**src/rtl/rv32_execute_unit.sv**
```systemverilog
// rv32_execute_unit: registered RV32I execute stage (adder chains, ALU, branch compare, next PC).
// Optional macro EXEC_BR_UNSIGNED_FUNCT3_EN: BLTU/BGEU compare unsigned regardless of i_br_un.
module rv32_adder (
    input  logic [31:0] i_a,
    input  logic [31:0] i_b,
    input  logic        i_cin,
    output logic [31:0] o_sum,
    output logic        o_cout,
    output logic        o_ovf
);
    logic [32:0] c;
    assign c[0] = i_cin;
    for (genvar i = 0; i < 32; i++) begin : g_fa
        assign o_sum[i] = i_a[i] ^ i_b[i] ^ c[i];
        assign c[i+1]   = (i_a[i] & i_b[i]) | (c[i] & (i_a[i] ^ i_b[i]));
    end
    assign o_cout = c[32];
    assign o_ovf  = c[32] ^ c[31];
endmodule

module rv32_execute_unit (
    input  logic        i_clk,
    input  logic        i_rst,
    input  logic        i_valid,
    input  logic [31:0] i_pc,
    input  logic [31:0] i_rs1,
    input  logic [31:0] i_rs2,
    input  logic [31:0] i_imm,
    input  logic [3:0]  i_alu_op,
    input  logic        i_opa_sel,
    input  logic [1:0]  i_opb_sel,
    input  logic        i_br_un,
    input  logic [2:0]  i_funct3,
    input  logic        i_is_branch,
    input  logic        i_is_jal,
    input  logic        i_is_jalr,
    output logic        o_valid,
    output logic [31:0] o_alu_y,
    output logic        o_zero,
    output logic        o_br_equal,
    output logic        o_br_less,
    output logic        o_take,
    output logic [31:0] o_pc_next
);
    logic [31:0] opa, opb, alu_sum, pc_imm, rs1_imm, pc_4;
    logic        sub, alu_co, alu_ov, pi_co, pi_ov, ri_co, ri_ov, p4_co, p4_ov, br_un_eff, cond;
    logic        valid_d, zero_d, br_equal_d, br_less_d, take_d;
    logic [31:0] alu_y_d, pc_next_d;
    logic        valid_q, zero_q, br_equal_q, br_less_q, take_q;
    logic [31:0] alu_y_q, pc_next_q;
    logic        unused_bits;

    assign opa = i_opa_sel ? i_pc : i_rs1;
    assign opb = (i_opb_sel == 2'b00) ? i_rs2 : (i_opb_sel == 2'b01) ? i_imm : 32'd4;
    assign sub = (i_alu_op == 4'd1) || (i_alu_op == 4'd3) || (i_alu_op == 4'd4);

    rv32_adder u_alu_add (.i_a(opa),   .i_b(sub ? ~opb : opb), .i_cin(sub),  .o_sum(alu_sum), .o_cout(alu_co), .o_ovf(alu_ov));
    rv32_adder u_pc_imm  (.i_a(i_pc),  .i_b(i_imm),            .i_cin(1'b0), .o_sum(pc_imm),  .o_cout(pi_co),  .o_ovf(pi_ov));
    rv32_adder u_rs1_imm (.i_a(i_rs1), .i_b(i_imm),            .i_cin(1'b0), .o_sum(rs1_imm), .o_cout(ri_co),  .o_ovf(ri_ov));
    rv32_adder u_pc_4    (.i_a(i_pc),  .i_b(32'd4),            .i_cin(1'b0), .o_sum(pc_4),    .o_cout(p4_co),  .o_ovf(p4_ov));

    assign unused_bits = ^{pi_co, pi_ov, ri_co, ri_ov, p4_co, p4_ov, rs1_imm[0]};

`ifdef EXEC_BR_UNSIGNED_FUNCT3_EN
    assign br_un_eff = i_br_un | (i_is_branch & (i_funct3[2:1] == 2'b11));
`else
    assign br_un_eff = i_br_un;
`endif

    always_comb begin
        alu_y_d = 32'd0;
        case (i_alu_op)
            4'd0, 4'd1: alu_y_d = alu_sum;
            4'd2:       alu_y_d = opa << opb[4:0];
            4'd3:       alu_y_d = {31'd0, alu_sum[31] ^ alu_ov};
            4'd4:       alu_y_d = {31'd0, ~alu_co};
            4'd5:       alu_y_d = opa ^ opb;
            4'd6:       alu_y_d = opa >> opb[4:0];
            4'd7:       alu_y_d = $unsigned($signed(opa) >>> opb[4:0]);
            4'd8:       alu_y_d = opa | opb;
            4'd9:       alu_y_d = opa & opb;
            4'd10:      alu_y_d = opb;
            default:    alu_y_d = 32'd0;
        endcase
        valid_d    = i_valid;
        zero_d     = (alu_y_d == 32'd0);
        br_equal_d = (i_rs1 == i_rs2);
        br_less_d  = br_un_eff ? (i_rs1 < i_rs2) : ($signed(i_rs1) < $signed(i_rs2));
        // funct3[0] inverts the base condition; 01x never branches
        cond       = (i_funct3[2:1] == 2'b00) ? (br_equal_d ^ i_funct3[0]) :
                     i_funct3[2] ? (br_less_d ^ i_funct3[0]) : 1'b0;
        take_d     = i_is_jalr | i_is_jal | (i_is_branch & cond);
        pc_next_d  = i_is_jalr ? {rs1_imm[31:1], 1'b0} : take_d ? pc_imm : pc_4;
    end

    always_ff @(posedge i_clk or posedge i_rst) begin
        if (i_rst) begin
            valid_q    <= 1'b0;
            alu_y_q    <= 32'd0;
            zero_q     <= 1'b0;
            br_equal_q <= 1'b0;
            br_less_q  <= 1'b0;
            take_q     <= 1'b0;
            pc_next_q  <= 32'd0;
        end else begin
            valid_q    <= valid_d;
            alu_y_q    <= alu_y_d;
            zero_q     <= zero_d;
            br_equal_q <= br_equal_d;
            br_less_q  <= br_less_d;
            take_q     <= take_d;
            pc_next_q  <= pc_next_d;
        end
    end

    assign o_valid    = valid_q;
    assign o_alu_y    = alu_y_q;
    assign o_zero     = zero_q;
    assign o_br_equal = br_equal_q;
    assign o_br_less  = br_less_q;
    assign o_take     = take_q;
    assign o_pc_next  = pc_next_q;
endmodule

```
**config.mk**
```make
export PLATFORM = asap7
export DESIGN_NAME = rv32_execute_unit
export DESIGN_NICKNAME = d
export VERILOG_FILES = /design/src/rtl/rv32_execute_unit.sv
export SDC_FILE = /design/constraint.sdc
export NUM_CORES = 1
export LEC_CHECK = 0
export ABC_AREA = 1
export ABC_CLOCK_PERIOD_IN_PS = 1130
export CAP_MARGIN = 10
export CELL_PAD_IN_SITES_DETAIL_PLACEMENT = 2
export CELL_PAD_IN_SITES_GLOBAL_PLACEMENT = 2
export CORE_ASPECT_RATIO = 0.5
export CORE_MARGIN = 1
export CORE_UTILIZATION = 40
export CORNER = BC
export DETAILED_ROUTE_END_ITERATION = 8
export DONT_BUFFER_PORTS = 1
export PLACE_DENSITY_LB_ADDON = 0.1
export REMOVE_ABC_BUFFERS = 1
export SYNTH_ARGS = -nofsm -noshare
export SYNTH_HDL_FRONTEND = slang
export SYNTH_SLANG_ARGS = --single-unit
```
**constraint.sdc**
```tcl
# times in ps, capacitances in fF
create_clock -name i_clk -period 1130 [get_ports i_clk]
set_input_delay 0 -clock i_clk [delete_from_list [all_inputs] [get_ports i_clk]]
set_output_delay 0 -clock i_clk [all_outputs]
set_load 1 [all_outputs]
```
==> flow_summary.json, run 1 <==
{
  "yosysTopAreaCell": "DFFASRHQNx1",
  "nets": 2345,
  "area_growth_syn_to_layout_pct": 9.22,
  "max_freq_mhz": 1000,
  "ys_async_sr_fraction_pct": 100,
  "remaining_drc_errors": 0,
  "dp.cells": 2041,
  "fillers": 3575,
  "start_kind": "input pin",
  "clkTransAtPathRegs_ps": 15,
  "io_pins": 214,
  "drtAntennaViolNets": 0,
  "dieArea_sq_um": 603,
  "p_sw_mw": 0.261,
  "avgSynthCellArea_sq_um": 0.104,
  "synth_cell_types": 43,
  "cts.sinks": 69,
  "critPathArrivalTime_ps": 1030,
  "gp_congestion": 0.654,
  "holdBufCountCts": 228,
  "crit_type": "in2reg",
  "power.leakage_nw": 133,
  "setup_slack_ps": 132,
  "tns_ps": 0,
  "routedWlPerCell_um": 3.60,
  "core_region_area_sq_um": 496,
  "first_global_vias": 17900,
  "clock_path_buffers": 2,
  "synthCells": 1929,
  "pre_cts_ws_ps": 137,
  "htreeDepth": 3,
  "crit_top_cell": "FAx1",
  "ys_seq_elements": 69,
  "hold_viol": 0,
  "instances_no_fill": 2285,
  "worstMarginPinSlew_ps": 267,
  "synth_warnings": 1,
  "die_h_um": 17.9,
  "port_buffers": 0,
  "grt_pass1_wl_um": 11700,
  "slew-limit-headroom_pct": 16.6,
  "start_util_pct": 40.6,
  "synth_top_area_share_pct": 13.0,
  "rsz0062_at_grt": "false",
  "power_frac_comb_pct": 67.4,
  "crit_family": "adder cells",
  "num_antenna_cells": 0,
  "maxSlewViolCount": 0,
  "cts-root-buf": "BUFx8",
  "routed_wl_um": 8240,
  "setup_viol": 0,
  "p_int_mw": 0.333,
  "ys_seq_area_share_pct": 13.0,
  "num_rows": 58,
  "hold_class": "in2reg",
  "crit_fanout": 2,
  "dp_hpwl_um": 6030,
  "outcome": "finished, final reports clean",
  "drt_first_pass_iters": 4,
  "grt_max_degree": 70,
  "viasPerCell": 8.38,
  "post_cts_resized": 0,
  "postCtsSetupBuffers": 0,
  "ir_drop_mv": 0.735,
  "power_density_mw_per_mm2": 2700,
  "slowest_delay_ps": 26,
  "swShare_pct": 43.9,
  "yosys-top-cells-area": "DFFASRHQNx1 13%, AO21x1 12%, NOR2x1 8.1%, INVx1 7.7%, NAND2x1 6.8%",
  "grt.total_usage_pct": 16.1,
  "drive_gt1_share_pct": 29.5,
  "clkPwrFrac_pct": 15.8,
  "syn_area_sq_um": 202,
  "overflow": 0,
  "path_buf_inv": 30,
  "vias": 19100,
  "slowest_stage": "XOR2x2",
  "cap_violations": 0,
  "cts_tree": "done",
  "end_kind": "flip-flop",
  "fin_crit_sh_pct": 88.4,
  "drtIter0Drc": 406,
  "worstPathRequired_ps": 1161,
  "cts_buffers": 9,
  "synth_top_flop_cell": "DFFASRHQNx1",
  "min_period_ps": 998,
  "seqPwrFrac_pct": 16.8,
  "die_w_um": 33.7
}
-- cells by family after synthesis --
logic type | after synthesis | synth area share [%]
AO/OA/AOI/OAI | 638 | 33.5
flip-flops | 69 | 13.0
XOR/XNOR | 96 | 7.65
other | 1 | 0.0217
adder cells (fa/ha/maj) | 77 | 7.40
AND/OR/NAND/NOR | 578 | 26.2
buffers and inverters | 470 | 12.2
-- through the flow --
stage                     hold slack, ps  utilization, %  total power [mW]  instance area, sq um
final                               4.94            44.3             0.594                   220
after global routing                2.26            44.3             0.612                   220
after CTS                          0.502            44.3             0.586                   220
after detailed placement           -9.88            40.5             0.444                   201
after global placement             -9.89            40.5             0.440                   201
after floorplan                    -9.97               -             0.397                   196
-- state kept, by name (all words and copies together), names as in the netlist --
register,count
o_zero,1
o_alu_y,32
o_pc_next,32
o_br_less,1
o_br_equal,1
o_valid,1
o_take,1
-- cells in the mapped netlist, drive strengths merged (6+ instances only) --
cell type,count
AO21,284
AO32,8
NOR2,194
NAND2,164
INV,360
OA211,34
AO22,35
OA21,101
DFFASRHQN,69
MAJ,11
XNOR2,17
BUF,110
OR4,13
AO221,37
XOR2,79
NAND3,6
OAI21,55
OAI22,9
AOI211,8
NOR3,7
AND3,73
AND2,98
OR2,7
AOI21,54
FA,66
-- worst paths after layout --
| check | start | end | depth (start not counted) |
|---|---|---|---|
| setup / recovery | i_pc[0] | o_pc_next[31]$_DFF_PP0_ | 65 |
| max in group asynchronous | i_rst | o_alu_y[7]$_DFF_PP0_ | 5 |
| min in group asynchronous | i_rst | o_pc_next[26]$_DFF_PP0_ | 5 |
| hold / removal | i_pc[18] | o_pc_next[18]$_DFF_PP0_ | 4 |
-- area by class of cell --
type | instances | area, sq um | share of cell area (%)
inverters | 360 | 16.0 | 7.25
clock buffers | 14 | 2.36 | 1.07
repair buffers | 236 | 17.4 | 7.90
multi-input cells | 1389 | 151 | 68.5
well taps | 146 | 4.26 | 1.93
clock inverters | 2 | 0.160 | 0.0729
tie cells | 69 | 3.02 | 1.37
flip-flops and latches | 69 | 26.2 | 11.9
-- per-layer routing --
metal,wire length [um],vias up,track usage (%)
M7,0,-,0
M6,10,0,0
M5,360,2,4.06
M4,1050,244,6.69
M3,3730,1488,31.1
M2,3090,10900,36.8
M1,-,6520,-
-- tightest hold or removal path, delay by kind of cell --
| family | cells | cell delay, ps |
|---|---|---|
| AO/OA/AOI/OAI | 2 | 34 |
| XOR/XNOR | 1 | 16 |
| buffers and inverters | 1 | 13 |
-- power groups by stage --
stage | Sequential, mW | Clock, mW | Combinational [mW]
after floorplan | 0.100 | 0 | 0.297
after global placement | 0.101 | 0 | 0.340
after detailed placement | 0.101 | 0 | 0.343
after CTS | 0.0993 | 0.0951 | 0.391
after global routing | 0.100 | 0.0981 | 0.414
final | 0.0996 | 0.0940 | 0.400
-- placed cells by master, fill, tap and decap left out, types with 4 or more instances in the layout --
| cell type | instances |
|---|---|
| OR2x2 | 7 |
| NOR2x2 | 7 |
| AOI221x1 | 4 |
| AOI22x1 | 4 |
| OR4x1 | 13 |
| MAJx2 | 11 |
| NAND3x1 | 6 |
| XNOR2x2 | 17 |
| BUFx3 | 7 |
| OA211x2 | 34 |
| OA22x2 | 5 |
| BUFx2 | 230 |
| NAND2x1 | 157 |
| AND3x1 | 73 |
| OAI22x1 | 9 |
| NOR3x1 | 7 |
| INVx2 | 8 |
| AO221x1 | 37 |
| DFFASRHQNx1 | 69 |
| OAI21x1 | 55 |
| AO22x1 | 32 |
| AOI21x1 | 54 |
| BUFx8 | 10 |
| OA21x2 | 101 |
| NOR2x1 | 187 |
| AND2x2 | 98 |
| XOR2x2 | 78 |
| AO32x1 | 8 |
| INVx1 | 350 |
| OR5x1 | 5 |
| AND5x1 | 5 |
| NAND2x2 | 7 |
| TIEHIx1 | 69 |
| AOI211x1 | 8 |
| FAx1 | 66 |
| AO21x1 | 284 |
No activity file was read; power rests on OpenSTA's default activity.
==> run 2, diff against run 1 <==
ABC_CLOCK_PERIOD_IN_PS = 950   (was 1130)
clock period = 950 ps   (was 1130 ps; I/O delays follow)
==> run 2 against run 1 <==
Effect of this change:
- power rose by 19%
- critical path type unchanged
- flip-flop and latch count stayed put
- clock power rose by 17%
- core utilization rose by 0.49 points
- critical endpoint unchanged
- sequential power rose by 18%
- routed wire length decreased by 1.3%
- the flow now finishes with violations (setup timing)
- first-iteration DRC count is 9.6% higher
- worst hold slack lost 1.6 ps
- largest power group unchanged
- via count shrank 0.17%
==> flow_summary.json, run 2 (synthesized netlist as in run 1, its figures left out) <==
{
  "routed_wl_um": 8130,
  "power_density_mw_per_mm2": 3190,
  "drt_first_pass_iters": 4,
  "worstPathRequired_ps": 980,
  "maxSlewViolCount": 0,
  "end_kind": "flip-flop",
  "vias": 19100,
  "grt.total_usage_pct": 15.8,
  "min_period_ps": 977,
  "cap_violations": 0,
  "port_buffers": 0,
  "power.leakage_nw": 136,
  "grt_max_degree": 74,
  "wl_m4_um": 957,
  "max_freq_mhz": 1020,
  "crit_type": "in2reg",
  "slew-limit-headroom_pct": 14.5,
  "final_core_util_pct": 44.8,
  "num_rows": 58,
  "start_util_pct": 40.6,
  "outcome": "finished with violations",
  "drive_gt1_share_pct": 30.2,
  "slowest_stage": "XOR2x2",
  "crit_top_cell": "FAx1",
  "cts_tree": "done",
  "hold_class": "in2async",
  "violations": "setup timing",
  "htreeDepth": 3,
  "cts_buffers": 9,
  "first_global_vias": 17800,
  "routedWlPerCell_um": 3.52,
  "ir_drop_mv": 0.836,
  "drt-m2-wl_um": 3150,
  "fillers": 3586,
  "worstMarginPinSlew_ps": 274,
  "core_region_area_sq_um": 496,
  "route.m3.wl_um": 3710,
  "hold_viol": 0,
  "post-route-cell-area_sq_um": 223,
  "io_pins": 214,
  "setup_slack_ps": -27.2,
  "setup_viol": 1,
  "cts-root-buf": "BUFx8",
  "postCtsSetupBuffers": 0,
  "drtAntennaViolNets": 0,
  "viasPerCell": 8.28,
  "overflow": 0,
  "dp_hpwl_um": 5990,
  "num_antenna_cells": 0,
  "place_area_sq_um": 203,
  "clkTransAtPathRegs_ps": 14,
  "layout_commonest_cell": "INVx1",
  "drtIter0Drc": 445,
  "die_w_um": 33.7,
  "critPathArrivalTime_ps": 1007,
  "die_h_um": 17.9,
  "start_kind": "input pin",
  "area_growth_syn_to_layout_pct": 10.4,
  "dieArea_sq_um": 603,
  "remaining_drc_errors": 0,
  "clock_path_buffers": 2,
  "cts.sinks": 69,
  "crit_fanout": 2,
  "pre_cts_ws_ps": -22.2,
  "rsz0062_at_grt": "true",
  "gp_congestion": 0.635,
  "slowest_delay_ps": 27,
  "nets": 2368,
  "mostFrequentLayoutCells": "350 x INVx1, 284 x AO21x1, 227 x BUFx2",
  "fin_crit_sh_pct": 103,
  "grt_pass1_wl_um": 11500
}
==> run 2: changes by cell type in the layout (fill, tap and decap cells not counted) <==
cell and delta:
BUFx2 -3, BUFx8 +1, AO22x2 +1, BUFx6f +5
INVx4 +3, AND2x4 +2, AND2x2 -2, INVx3 -1
BUFx3 +19, BUFx12 -1, AO22x1 -1
==> run 2: cell type report <==
class	count	area [sq um]	share of cell area, %
clock buffer	12	2.16	0.970
clock inverter	4	0.350	0.157
inverter	360	16.0	7.17
multi-input combinational	1389	151	67.8
sequential	69	26.2	11.8
tap	146	4.26	1.91
tie	69	3.02	1.36
timing repair buffer	259	19.7	8.85
==> run 2: per-layer routing <==
layer / up-vias / global-route usage [%] / part of all wire [%]
M7: - / 0 / 0
M6: 0 / 0 / 0.11
M5: 4 / 3.21 / 3.8
M4: 224 / 5.88 / 12
M3: 1374 / 31.0 / 46
M2: 10900 / 36.8 / 39
M1: 6570 / - / -
==> run 2: worst max path at each step <==
stage	endpoint	start	cells after the start
after floorplan	o_zero$_DFF_PP0_	i_opb_sel[1]	61
after global placement	o_pc_next[31]$_DFF_PP0_	i_pc[0]	61
after detailed placement	o_pc_next[31]$_DFF_PP0_	i_pc[0]	61
after CTS	o_pc_next[31]$_DFF_PP0_	i_pc[0]	62
after global routing	o_pc_next[31]$_DFF_PP0_	i_pc[0]	63
final	o_pc_next[31]$_DFF_PP0_	i_pc[0]	63
==> run 2: what timing repair did <==
item / 4_1_cts / 5_1_grt
hold endpoints to repair: 61 / 3
hold buffers: 228 / 9
gates resized for setup: 0 / 9
endpoints found under the setup margin: 0 / 4
==> run 2: worst max-delay path, delay by kind of cell <==
kind,cells,cell delay [ps]
AND/OR/NAND/NOR,3,42
AO/OA/AOI/OAI,1,17
XOR/XNOR,1,27
buffers and inverters,28,353
adder cells (fa/ha/maj),30,557
==> run 2: power breakdown <==
part	internal [mW]	switching [mW]	total [mW]
clock network	0.0616	0.0483	0.110
logic	0.224	0.258	0.482
registers	0.112	0.00627	0.118
==> run 2: stage by stage <==
stage	power [mW]	hold slack, ps	setup TNS, ps	cells
4_1_cts	0.701	0.330	0	2307
2_1_floorplan	0.473	-9.97	-115	1887
3_3_place_gp	0.530	-9.89	-15.9	2063
6_report	0.710	3.29	-27.2	2308
5_1_grt	0.732	1.77	-117	2308
3_5_place_dp	0.536	-9.89	-22.2	2063
==> run 3, diff against run 2 <==
PLACE_DENSITY = 0.88   (was unset)
PLACE_DENSITY_LB_ADDON = unset   (was 0.1)
==> run 3 against run 2 <==
Effect of this change:
- the flow finishes with violations (hold timing, setup timing)
- power up 2.0%
- combinational power up 2%
- sequential power about the same
- clock power up 4%
- global-route usage up 1.0 points
- count of clock-buffer cells in the layout up 2
- maximum frequency down 7.8%
- final area down 0.46%
- non-clock buffer count down 12
- worst hold slack worse by 7.1 ps
- largest power group unchanged
==> flow_summary.json, run 3 (synthesized netlist as in run 1, its figures left out) <==
{
  "start_util_pct": 40.6,
  "die_w_um": 33.7,
  "cts.sinks": 69,
  "dp_hpwl_um": 5730,
  "worstMarginPinSlew_ps": 269,
  "cts_buffers": 9,
  "power.leakage_nw": 135,
  "critPathArrivalTime_ps": 1091,
  "crit_type": "in2reg",
  "clock_path_buffers": 2,
  "viasPerCell": 8.89,
  "cts-root-buf": "BUFx8",
  "grt.total_usage_pct": 16.8,
  "die_h_um": 17.9,
  "outcome": "finished with violations",
  "total_power_mw": 0.724,
  "maxSlewViolCount": 0,
  "remaining_drc_errors": 0,
  "route.m3.wl_um": 4400,
  "crit_fanout": 3,
  "nets": 2356,
  "slowest_delay_ps": 28,
  "hold_class": "in2reg",
  "max_freq_mhz": 944,
  "slowest_stage": "XOR2x2",
  "mostFrequentLayoutCells": "350 x INVx1, 284 x AO21x1, 218 x BUFx2",
  "area_growth_syn_to_layout_pct": 9.93,
  "fin_crit_sh_pct": 112,
  "ir_drop_mv": 0.994,
  "worstPathRequired_ps": 981,
  "htreeDepth": 3,
  "cap_violations": 0,
  "dieArea_sq_um": 603,
  "wl_m4_um": 1390,
  "drive_gt1_share_pct": 29.9,
  "drtIter0Drc": 506,
  "drt_first_pass_iters": 5,
  "vias": 20400,
  "path_buf_inv": 27,
  "drtAntennaViolNets": 0,
  "power_density_mw_per_mm2": 3270,
  "io_pins": 214,
  "setup_slack_ps": -110,
  "crit_family": "adder cells",
  "final_core_util_pct": 44.6,
  "core_region_area_sq_um": 496,
  "hold_viol": 5,
  "fillers": 3478,
  "num_antenna_cells": 0,
  "drt-m2-wl_um": 2970,
  "instances_no_fill": 2296,
  "hold_ws_ps": -3.85,
  "violations": "hold timing, setup timing",
  "clkTransAtPathRegs_ps": 16,
  "num_rows": 58,
  "routed_wl_um": 9320,
  "end_kind": "flip-flop",
  "grt_max_degree": 71,
  "layout_commonest_cell": "INVx1",
  "crit_top_cell": "FAx1",
  "cts_tree": "done",
  "gp_congestion": 0.635,
  "min_period_ps": 1060,
  "setup_viol": 4,
  "routedWlPerCell_um": 4.06,
  "dp.cells": 2058,
  "start_kind": "input pin",
  "first_global_vias": 18200,
  "overflow": 0,
  "slew-limit-headroom_pct": 15.8,
  "grt_pass1_wl_um": 12200,
  "highest_layer": "M7",
  "port_buffers": 0,
  "rsz0062_at_grt": "true"
}
-- run 3: per-stage QoR --
stage	setup TNS (ps)	hold slack (ps)	instance area, sq um	setup slack [ps]
global route	-474	-1.30	222	-139
floorplan	-115	-9.97	196	-115
CTS	0	0.0173	221	11.7
finish	-276	-3.85	222	-110
detailed placement	-33.2	-9.91	203	-32.1
global placement	-18.6	-9.92	203	-18.6
-- run 3: worst paths after layout --
| check | from | endpoint | slack, ps | cells after the start |
|---|---|---|---|---|
| worst max-delay path | i_pc[0] | o_pc_next[31]$_DFF_PP0_ | -110 | 62 |
| worst min-delay path | i_imm[28] | o_pc_next[28]$_DFF_PP0_ | -4 | 4 |
| max in group asynchronous | i_rst | o_pc_next[9]$_DFF_PP0_ | 894 | 5 |
| min in group asynchronous | i_rst | o_alu_y[22]$_DFF_PP0_ | -0.9 | 5 |
-- run 3: power breakdown --
part           total (mW)  internal, mW  switching, mW
sequential          0.119         0.112        0.00744
combinational       0.491         0.221          0.270
clock               0.114        0.0653         0.0486
-- run 3: timing repair --
action,CTS,global route
gates resized for setup,0,4
hold buffers,217,11
hold endpoints to repair,63,4
endpoints found under the setup margin,0,7
setup buffers,0,5
-- run 3: per-layer routing --
metal | up-vias | global-route usage (%)
M1 | 6545 | -
M2 | 11400 | 36.8
M3 | 2080 | 33.6
M4 | 389 | 6.48
M5 | 8 | 5.04
M6 | 2 | 0
M7 | - | 0.103
-- run 3: cell type report --
type                    count  area (sq um)  area share, %
clock buffers              14          2.36           1.07
clock inverters             2         0.160         0.0724
inverters                 360          16.0           7.21
multi-input cells        1389           151           68.1
flip-flops and latches     69          26.2           11.8
well taps                 146          4.26           1.92
tie cells                  69          3.02           1.36
repair buffers            247          18.7           8.45
-- run 3: tightest hold or removal path, stage by stage --
cell	delay, ps
BUFx2	16
FAx1	15
BUFx2	15
OAI22x1	7
